### config.mk
export PLATFORM = asap7
export DESIGN_NAME = reg_file_param
export DESIGN_NICKNAME = d
export VERILOG_FILES = /design/src/rtl/reg_file_param.sv
export SDC_FILE = /design/constraint.sdc
export NUM_CORES = 1
export LEC_CHECK = 0
export BUFFER_PORTS_ARGS = -buffer_cell BUFx2_ASAP7_75t_R
export CAP_MARGIN = 25
export CORE_MARGIN = 0.75
export CORE_UTILIZATION = 67
export CORNER = TC
export CTS_CLUSTER_DIAMETER = 5
export CTS_CLUSTER_SIZE = 10
export DETAILED_ROUTE_END_ITERATION = 6
export GPL_ROUTABILITY_DRIVEN = 0
export MAX_ROUTING_LAYER = M5
export PLACE_DENSITY = 0.95
export SYNTH_ARGS = -nofsm -noshare
export SYNTH_HDL_FRONTEND = slang
export SYNTH_SLANG_ARGS = --single-unit
### constraint.sdc
# times in ps, capacitances in fF
create_clock -name clk -period 802 [get_ports clk]
set_clock_uncertainty 20 [all_clocks]
set_input_delay 120.3 -clock clk [delete_from_list [all_inputs] [get_ports clk]]
set_output_delay 120.3 -clock clk [all_outputs]
set_load 5 [all_outputs]
### src/rtl/reg_file_param.sv
// reg_file_param: parametrised register file with PC mapped at the top address, a per-register
// pending scoreboard and a clear sequencer. Define REG_FILE_BYPASS_EN for same-cycle write bypass.
module reg_file_param #(
    parameter  int unsigned DATA_W = 32,
    parameter  int unsigned NREGS  = 16,
    parameter  int unsigned PC_W   = 13,
    localparam int unsigned AW     = $clog2(NREGS)
) (
    input  logic              clk,
    input  logic              rst,
    input  logic [AW-1:0]     ra1,
    input  logic [AW-1:0]     ra2,
    output logic [DATA_W-1:0] rd1,
    output logic [DATA_W-1:0] rd2,
    input  logic [AW-1:0]     wa,
    input  logic [DATA_W-1:0] wd,
    input  logic              we,
    input  logic [PC_W-1:0]   pc,
    input  logic              pend_set,
    input  logic [AW-1:0]     pend_addr,
    output logic              pend1,
    output logic              pend2,
    input  logic              clr_req,
    output logic              clr_busy
);

    localparam logic [AW-1:0] PC_ADDR  = AW'(NREGS - 1);
    localparam logic [AW-1:0] LAST_CLR = AW'(NREGS - 2);

    typedef enum logic {IDLE, SWEEP} state_e;

    // Top entry exists only to keep indexing full-width; it is never written.
    logic [DATA_W-1:0] regs_q [NREGS];
    logic [DATA_W-1:0] regs_d [NREGS];
    logic [NREGS-1:0]  pend_q, pend_d;
    state_e            state_q, state_d;
    logic [AW-1:0]     cnt_q, cnt_d;
    logic              clr_busy_q, clr_busy_d;

    logic wr_ok, ps_ok;

    assign wr_ok    = we && !clr_busy_q && (wa != PC_ADDR);
    assign ps_ok    = pend_set && !clr_busy_q && (pend_addr != PC_ADDR);
    assign clr_busy = clr_busy_q;

    always_comb begin
        regs_d     = regs_q;
        pend_d     = pend_q;
        state_d    = state_q;
        cnt_d      = cnt_q;
        clr_busy_d = clr_busy_q;
        if (state_q == IDLE) begin
            if (wr_ok) begin
                regs_d[wa] = wd;
                pend_d[wa] = 1'b0;
            end
            // Set is applied after the write's clear so it wins on the same address.
            if (ps_ok) begin
                pend_d[pend_addr] = 1'b1;
            end
            if (clr_req) begin
                state_d    = SWEEP;
                cnt_d      = '0;
                clr_busy_d = 1'b1;
            end
        end else begin
            regs_d[cnt_q] = '0;
            pend_d[cnt_q] = 1'b0;
            if (cnt_q == LAST_CLR) begin
                state_d    = IDLE;
                cnt_d      = '0;
                clr_busy_d = 1'b0;
            end else begin
                cnt_d = cnt_q + AW'(1);
            end
        end
    end

    always_ff @(posedge clk or negedge rst) begin
        if (!rst) begin
            state_q    <= IDLE;
            cnt_q      <= '0;
            clr_busy_q <= 1'b0;
            pend_q     <= '0;
            for (int unsigned i = 0; i < NREGS; i++) begin
                regs_q[i] <= '0;
            end
        end else begin
            state_q    <= state_d;
            cnt_q      <= cnt_d;
            clr_busy_q <= clr_busy_d;
            pend_q     <= pend_d;
            for (int unsigned i = 0; i < NREGS; i++) begin
                regs_q[i] <= regs_d[i];
            end
        end
    end

    always_comb begin
        rd1   = (ra1 == PC_ADDR) ? DATA_W'(pc) : regs_q[ra1];
        rd2   = (ra2 == PC_ADDR) ? DATA_W'(pc) : regs_q[ra2];
        pend1 = (ra1 != PC_ADDR) && pend_q[ra1];
        pend2 = (ra2 != PC_ADDR) && pend_q[ra2];
`ifdef REG_FILE_BYPASS_EN
        if (wr_ok && (wa == ra1)) begin
            rd1   = wd;
            pend1 = pend1 && ps_ok && (pend_addr == ra1);
        end
        if (wr_ok && (wa == ra2)) begin
            rd2   = wd;
            pend2 = pend2 && ps_ok && (pend_addr == ra2);
        end
`endif
    end

endmodule

==> results of run 1 <==
[cells by family (layout without fill, tap and decap cells)]
| kind of cell | count (synthesis) | count (layout) | share of synthesized area [%] |
|---|---|---|---|
| DFF | 522 | 522 | 42.4 |
| other | 1 | 522 | 0.00937 |
| AOI/OAI and AO/OA | 1266 | 1266 | 31.8 |
| and+or+nand+nor | 758 | 758 | 14.3 |
| buffers and inverters | 897 | 848 | 11.5 |
[final cells by class]
class,instances,share of cell area (%)
multi-input cells,2024,41.8
flip-flops and latches,522,38.4
clock buffers,108,5.63
inverters,521,4.45
tie cells,522,4.44
repair buffers,198,3.30
well taps,243,1.38
clock inverters,21,0.524
[power by group through the flow]
stage / logic, mW / clock network (mW) / registers (mW)
global route: 0.564 / 1.18 / 0.596
CTS: 0.535 / 1.15 / 0.593
floorplan: 0.436 / 0 / 0.588
detailed placement: 0.530 / 0 / 0.600
global placement: 0.524 / 0 / 0.598
finish: 0.558 / 1.16 / 0.594
[worst register-to-register path, stage delays in order, from the launching register on]
cell	delay, ps
DFFASRHQNx1	59
BUFx3	40
AND3x1	100
AOI22x1	193
BUFx3	70
AO32x1	32
[worst paths after layout]
| check | start | end | slack [ps] | depth (start not counted) |
|---|---|---|---|---|
| hold reg to reg | regs_q[8] | regs_q[8] | 43 | 1 |
| min in group clk | pend_addr[0] | pend_q[13] | 31 | 2 |
| setup reg to reg | state_q | regs_q[304] | 264 | 5 |
| setup / recovery | ra1[0] | rd1[30] | 100 | 6 |
| hold / removal | rst | regs_q[196] | 6 | 1 |
| max in group asynchronous | rst | regs_q[414] | 519 | 2 |
[sequential cells by signal (all words and copies together) (netlist names)]
name and cells:
clr_busy 1, regs_q 500, state_q 1, pend_q 16
cnt_q 4
[routing by layer]
metal | up-vias | global-route usage, % | wire, um
M4 | 880 | 9.28 | 3630
M2 | 20300 | 47.4 | 3080
M7 | - | - | 0
M5 | 0 | 5.94 | 744
M6 | 0 | - | 0
M1 | 12700 | - | -
M3 | 6270 | 46.0 | 7090
[cell usage in the layout, fill, tap and decap left out, types with 2 or more instances in the layout]
| cell | synthesis | routed |
|---|---|---|
| INVx4 | 0 | 4 |
| AND2x2 | 43 | 43 |
| NAND2x1 | 486 | 486 |
| INVx3 | 1 | 10 |
| DFFASRHQNx1 | 522 | 522 |
| CKINVDCx11 | 0 | 2 |
| INVx1 | 519 | 516 |
| TIEHIx1 | 1 | 522 |
| BUFx10 | 0 | 11 |
| AO32x1 | 291 | 291 |
| AO221x1 | 22 | 22 |
| AOI22x1 | 8 | 8 |
| AO22x2 | 60 | 60 |
| OR4x1 | 5 | 5 |
| AOI21x1 | 6 | 6 |
| NOR2x1 | 58 | 58 |
| AND3x1 | 7 | 7 |
| INVx6 | 0 | 2 |
| OR3x1 | 142 | 142 |
| INVx2 | 1 | 3 |
| BUFx16f | 0 | 72 |
| BUFx3 | 58 | 45 |
| OA222x2 | 21 | 21 |
| INVx5 | 0 | 3 |
| BUFx6f | 16 | 20 |
| OA21x2 | 110 | 110 |
| BUFx8 | 0 | 22 |
| AO21x1 | 138 | 138 |
| OA211x2 | 434 | 434 |
| AND4x2 | 2 | 2 |
| AO33x2 | 11 | 11 |
| OR5x1 | 4 | 4 |
| BUFx2 | 286 | 136 |
| AND4x1 | 8 | 8 |
| AO22x1 | 164 | 164 |
[stage by stage]
stage,power (mW),utilization [%],cells,cell area (um^2),hold slack [ps]
floorplan,1.02,-,3965,490,39.3
global placement,1.12,70.0,4030,483,42.4
detailed placement,1.13,70.0,4030,483,42.7
CTS,2.27,74.6,4159,515,6.53
global route,2.34,74.6,4159,515,3.35
finish,2.31,74.6,4159,515,5.99
==> results.yml, run 1 <==
cells_and_area:
  layout-drive-gt1-share_pct: 25.9
  multiInputGateArea_um2: 215
  syn_to_final_growth_pct: 10.2
  fill_cells: 2663
  nets: 3932
  antenna_cells: 0
  seq_area_um2: 198
synth:
  yosys-top-cells-count: "DFFASRHQNx1, INVx1, NAND2x1"
  synth-seq-cells: 522
  synth_largest_area_cell: "DFFASRHQNx1"
  ys_types: 34
  yosys_warnings: 1
  syn_area_um2: 467
  synthArstFlopShare_pct: 100
  synthMostInstantiatedCell: "DFFASRHQNx1"
  synthCells: 3444
  avgSynthCellArea_um2: 0.136
  synth_top_area_share_pct: 42.4
  synth_area_leaders: "DFFASRHQNx1, OA211x2, NAND2x1"
  ys_seq_area_share_pct: 42.4
  ys_dominant_reg_cell: "DFFASRHQNx1"
floorplan:
  boundaryPins: 133
  start_util_pct: 67.7
  rows: 97
  design.core.area_um2: 690
  dieHeight_um: 27.9
  die_area_um2: 778
  die_x_um: 27.9
route:
  avgRoutedWirePerCell_um: 3.50
  num_vias: 40100
  avgViaCountPerCell: 9.64
  drt_iter0_drc: 2106
  first_pass_iters: 5
  antenna_left: 0
  post-route-drc-count: 0
  drt_wl_total_mm: 14.5
power_and_ir_drop:
  seqPwrFrac_pct: 25.7
  p_switching_mw: 0.807
  leakage_nw: 359
  vdd_ir_drop_max_mv: 2.38
  powerDensity_nw_per_um2: 4490
  internal_power_mw: 1.50
  p_comb_share_pct: 24.2
  power_switching_share_pct: 34.9
  power.share.clock_pct: 50.1
sta:
  period_needed_ps: 702
  worst_slack_ps: 99.8
  setup_tns_ps: 0
  tightest_slew_ps: 312
  fmax_mhz: 1420
  rsz0062_at_grt: "no"
  slew_viol_final: 0
  relSlewSlack_pct: 2.59
  hold_viol_final: 0
  period_share_pct: 87.6
  finalSetupViolCount: 0
worst_setup_path:
  critical-path-top-delay-family: "buffers and inverters"
  critPathMaxStageDelay_ps: 102
  crit_chain: "BUFx8 > INVx1 > OR4x1 > AND2x2 > AO33x2 > BUFx2"
  critPathKind: "input port to output port"
  start_kind: "input port"
  arrival_ps: 562
  cp_num_buf_inv: 3
  required_ps: 662
  path_max_fanout: 77
  crit_slowest_cell: "INVx1"
  cp-end-kind: "output port"
outcome:
  status: "completed"
clock_network:
  cts_tree: "built"
  ctsLongestPathBuffers: 3
  cts_resized: 0
  cts_num_sinks: 522
  clk_latency_ps: 102
  cts_hold_buf: 0
  cts_made_buffers: 77
  htree_levels: 3
  clock_tree.root_cell: "BUFx8"
  cts_setup_buffers: 0
  path_clk_slew_ps: 10
global_routing:
  grt_use_total_pct: 28.8
  grt_pass1_vias: 34700
  grt_max_degree: 102
  grt_overflow: 0
  grt_pass1_wl_mm: 21.0
min_path:
  min_path_type: "input port to asynchronous set/reset pin"
placed_design:
  dp_slack_ps: 154
  dp_hpwl_mm: 8.10
  port_buffers: 132
flow_run:
  maxCapViolCount: 0
(Power assumes the default switching activity.)
==> inputs of run 2 (changes only) <==
- CORE_ASPECT_RATIO: not set -> 0.5
==> run 2 against run 1 <==
- the run now ends with slew limit unresolved
- maximum frequency rose by 1.5%
- final area fell by 2.8%
- sequential share of layout area grew 1.1 points
- critical path type unchanged
- highest routed layer unchanged
==> results.yml, run 2 (synthesis gave the netlist of run 1 again) <==
outcome:
  status: "finished, violations left"
  violations: "slew limit"
sta:
  tightest_slew_ps: 338
  period_needed_ps: 692
  period_share_pct: 86.3
  rsz0062_at_grt: "no"
  setup_tns_ps: 0
  relSlewSlack_pct: -5.55
  hold_viol_final: 0
  hold_slack_ps: 13.2
  slew_viol_final: 50
  fmax_mhz: 1450
  finalSetupViolCount: 0
power_and_ir_drop:
  p_switching_mw: 0.720
  power_switching_share_pct: 37.1
  power.share.clock_pct: 41.2
  internal_power_mw: 1.22
  p_comb_share_pct: 28.3
  vdd_ir_drop_max_mv: 2.30
  seqPwrFrac_pct: 30.5
  powerDensity_nw_per_um2: 3880
  leakage_nw: 341
floorplan:
  rows: 68
  start_util_pct: 68.2
  die_area_um2: 783
  dieHeight_um: 20.2
  die_x_um: 38.8
  design.core.area_um2: 685
  boundaryPins: 133
route:
  wl_m2_mm: 2.97
  drt_iter0_drc: 2013
  wl_m4_mm: 3.61
  first_pass_iters: 5
  avgRoutedWirePerCell_um: 3.37
  drt_wl_total_mm: 13.5
  post-route-drc-count: 0
  num_vias: 39000
  avgViaCountPerCell: 9.70
  m3WireLength_mm: 6.47
  antenna_left: 0
global_routing:
  grt_overflow: 0
  grt_pass1_wl_mm: 19.7
  grt_use_total_pct: 26.1
  grt_max_degree: 163
  grt_pass1_vias: 33300
worst_setup_path:
  crit_slowest_cell: "OA211x2"
  cp_num_buf_inv: 3
  start_kind: "input port"
  reg2reg_slack_ps: 282
  path_max_fanout: 110
  arrival_ps: 552
  r2r-start: "clr_busy"
  crit_start: "ra2[0]"
  cp-end-kind: "output port"
  crit_chain: "BUFx8 > BUFx10 > OA211x2 > OR3x1 > AO33x2 > BUFx2"
  rr_endpoint: "regs_q[362]"
  r2r_cells: 6
  required_ps: 662
  critPathMaxStageDelay_ps: 79
  critical-path-top-delay-family: "buffers and inverters"
  critPathKind: "input port to output port"
placed_design:
  port_buffers: 132
  place_area_um2: 481
  dp_hpwl_mm: 7.62
cells_and_area:
  syn_to_final_growth_pct: 7.09
  final_area_um2: 500
  largest_register: "regs_q"
  nets: 3908
  antenna_cells: 0
  multiInputGateArea_um2: 215
  final_cell_mix: "DFFASRHQNx1, TIEHIx1, INVx1, NAND2x1, OA211x2"
  largest_reg_flops: 500
  fill_cells: 2711
  utilization_pct: 73.0
  reg.largest.list: "regs_q: 500 flops, pend_q: 16 flops, cnt_q: 4 flops"
  layout-drive-gt1-share_pct: 24.6
  seq_area_um2: 198
clock_network:
  htree_levels: 2
  clock_tree.root_cell: "BUFx8"
  clk_latency_ps: 108
  cts_num_sinks: 522
  cts_resized: 0
  cts_made_buffers: 58
  ctsLongestPathBuffers: 3
  path_clk_slew_ps: 12
  cts_hold_buf: 1
  cts_tree: "built"
  cts_setup_buffers: 0
min_path:
  min_path_type: "input port to asynchronous set/reset pin"
flow_run:
  maxCapViolCount: 0
==> run 2: metrics by stage <==
stage / total power, mW / instances / worst slack (ps)
floorplan: 1.02 / 3965 / 341
global placement: 1.12 / 3951 / 154
detailed placement: 1.13 / 3951 / 154
CTS: 1.91 / 4016 / 154
global route: 1.97 / 4017 / 141
finish: 1.94 / 4017 / 110
==> run 2: routing by layer <==
metal  up-vias  share of wire (%)  global-route usage [%]
M1       12600                  -                       -
M2       19900                 22                    45.1
M3        5852                 48                    41.1
M4         701                 27                    9.06
M5           0                3.5                    3.31
M6           0                  0                       -
M7           -                  0                       -
==> run 2: worst register-to-register path: stages, from the launching register on <==
cell,delay [ps]
DFFASRHQNx1,87
AND4x1,47
BUFx6f,56
AND4x2,131
AOI21x1,32
BUFx3,58
AO22x2,74
==> run 2: final cells by class <==
cell class	instances	area share, %
Tie cell	522	4.57
Multi-Input combinational cell	2024	43.1
Sequential cell	522	39.6
Clock inverter	4	0.149
Clock buffer	60	3.63
Tap cell	171	0.997
Timing Repair Buffer	193	3.45
Inverter	521	4.58
==> run 2: worst max-delay path by stage <==
stage | to | depth (start not counted)
2_1_floorplan | rd2[25] | 7
3_3_place_gp | rd1[20] | 7
3_5_place_dp | rd1[20] | 7
4_1_cts | rd1[20] | 7
5_1_grt | rd1[20] | 7
6_report | rd2[29] | 6
==> run 2: power groups by stage <==
stage | clock network (mW) | logic [mW] | registers [mW]
2_1_floorplan | 0 | 0.436 | 0.588
3_3_place_gp | 0 | 0.518 | 0.598
3_5_place_dp | 0 | 0.525 | 0.600
4_1_cts | 0.790 | 0.528 | 0.591
5_1_grt | 0.819 | 0.558 | 0.595
6_report | 0.801 | 0.550 | 0.592
==> inputs of run 3 (changes only) <==
--- a/config.mk
+++ b/config.mk
@@ -18,3 +18,3 @@
 export MAX_ROUTING_LAYER = M5
-export PLACE_DENSITY = 0.95
+export PLACE_DENSITY = 0.88
 export SYNTH_ARGS = -nofsm -noshare
==> constraint.sdc (replaced) <==
# times in ps, capacitances in fF
create_clock -name clk -period 802 [get_ports clk]
set_clock_uncertainty 20 [all_clocks]
set_input_delay 40.1 -clock clk [delete_from_list [all_inputs] [get_ports clk]]
set_output_delay 40.1 -clock clk [all_outputs]
set_load 5 [all_outputs]
==> run 3 against run 2 <==
- the run still ends with slew limit unresolved
- flip-flop and latch count stayed put
- sequential power hardly changed
- critical endpoint is now regs_q[368]
- largest cell class unchanged
- register-to-register slack worse by 78 ps
- clock power is 4.6% higher
- sequential share of layout area is 0.88 points lower
- highest routed layer unchanged
- via count hardly changed
- clock-buffer cell count is 6 higher
- die area stayed put
- first-iteration DRC count is 1.1% lower
- critical path depth is 1 higher
==> results.yml, run 3 (synthesis gave the netlist of run 1 again) <==
outcome:
  violations: "slew limit"
  status: "finished, violations left"
worst_setup_path:
  required_ps: 875
  rr_endpoint: "regs_q[368]"
  cp-end-kind: "flip-flop"
  reg2reg_slack_ps: 204
  r2r-start: "clr_busy"
  path_max_fanout: 100
  crit_slowest_cell: "AND4x2"
  crit_chain: "AND4x1 > BUFx6f > AND4x2 > AOI21x1 > BUFx3 > AO22x2 > BUFx2"
  start_kind: "flip-flop"
  r2r_cells: 7
  crit_start: "clr_busy"
  critPathKind: "flip-flop to flip-flop"
  critPathMaxStageDelay_ps: 126
  arrival_ps: 672
power_and_ir_drop:
  powerDensity_nw_per_um2: 3900
  internal_power_mw: 1.27
  p_switching_mw: 0.721
  vdd_ir_drop_max_mv: 2.35
  seqPwrFrac_pct: 29.7
  power.share.clock_pct: 42.0
  leakage_nw: 355
  p_comb_share_pct: 28.3
  power_switching_share_pct: 36.2
placed_design:
  place_area_um2: 480
  dp_hpwl_mm: 7.49
  port_buffers: 132
cells_and_area:
  largest_reg_flops: 500
  layout-drive-gt1-share_pct: 27.5
  final_area_um2: 511
  antenna_cells: 0
  nets: 4062
  largest_register: "regs_q"
  final_cell_mix: "DFFASRHQNx1, TIEHIx1, INVx1, NAND2x1, OA211x2"
  reg.largest.list: "regs_q: 500 flops, pend_q: 16 flops, cnt_q: 4 flops"
  syn_to_final_growth_pct: 9.51
floorplan:
  boundaryPins: 133
  start_util_pct: 68.2
  die_x_um: 38.8
  design.core.area_um2: 685
  rows: 68
  die_area_um2: 783
  dieHeight_um: 20.2
min_path:
  min_path_type: "input port to flip-flop"
  worstHoldEndpoint: "regs_q[192]"
  min-delay-start: "wd[0]"
  holdPathStages: 5
flow_run:
  maxCapViolCount: 0
sta:
  rsz0062_at_grt: "no"
  setup_tns_ps: 0
  fmax_mhz: 1670
  finalSetupViolCount: 0
  period_needed_ps: 598
  hold_viol_final: 0
  hold_slack_ps: 9.80
  period_share_pct: 74.6
  tightest_slew_ps: 340
  relSlewSlack_pct: -6.29
  slew_viol_final: 49
global_routing:
  grt_use_total_pct: 26.5
  grt_pass1_wl_mm: 19.9
  grt_max_degree: 116
  grt_overflow: 0
  grt_pass1_vias: 34300
clock_network:
  cts_tree: "built"
  cts_setup_buffers: 0
  ctsLongestPathBuffers: 3
  htree_levels: 2
  clk_latency_ps: 108
  path_clk_slew_ps: 12
  cts_made_buffers: 59
  cts_num_sinks: 522
  cts_hold_buf: 156
  clock_tree.root_cell: "BUFx8"
route:
  post-route-drc-count: 0
  first_pass_iters: 5
  drt_wl_total_mm: 13.6
  drt_iter0_drc: 1991
  antenna_left: 0
  num_vias: 39000
  avgViaCountPerCell: 9.34
  avgRoutedWirePerCell_um: 3.26
-- run 3: cell types whose count changed in the layout (fill, tap and decap cells not counted), sizes merged --
cell     before  now
BUF         253  412
INV         524  522
CKINVDC       1    0
-- run 3: routing by layer --
metal	vias up	global-route usage [%]	wire, um
M5	0	4.55	564
M3	5253	42.2	6630
M6	0	-	0
M4	636	8.07	3230
M1	12900	-	-
M2	20200	45.0	3190
M7	-	-	0
-- run 3: worst max path at each step --
stage / to / slack, ps / depth (start not counted)
finish: regs_q[368] / 204 / 7
global route: regs_q[368] / 211 / 7
CTS: regs_q[368] / 235 / 7
detailed placement: rd2[20] / 247 / 6
global placement: rd2[20] / 249 / 6
floorplan: rd2[25] / 502 / 7
-- run 3: per-stage QoR --
stage	instances	setup slack (ps)	util (%)	power, mW
final	4173	204	74.7	1.99
after global routing	4173	211	74.7	2.03
after CTS	4172	235	74.6	1.96
after detailed placement	3949	247	70.1	1.13
after global placement	3945	249	70.0	1.11
after floorplan	3965	502	-	1.02
-- run 3: layout make-up --
cell class | instances | area, um^2
Tap cell | 171 | 4.99
Clock inverter | 1 | 0.102
Timing Repair Buffer | 346 | 27.6
Multi-Input combinational cell | 2024 | 215
Fill cell | 3170 | 174
Inverter | 521 | 22.9
Sequential cell | 522 | 198
Clock buffer | 66 | 19.8
Tie cell | 522 | 22.8
-- run 3: power groups by stage --
stage | Combinational (mW) | Clock, mW | Sequential [mW]
detailed placement | 0.526 | 0 | 0.601
global placement | 0.513 | 0 | 0.599
finish | 0.564 | 0.838 | 0.592
floorplan | 0.436 | 0 | 0.588
global route | 0.575 | 0.858 | 0.595
CTS | 0.543 | 0.828 | 0.591
-- run 3: worst max-delay path, delay by kind of cell (launching register included) --
family | cells | cell delay, ps
DFF | 1 | 79
and+or+nand+nor | 2 | 169
AOI/OAI and AO/OA | 2 | 141
buffers and inverters | 3 | 144
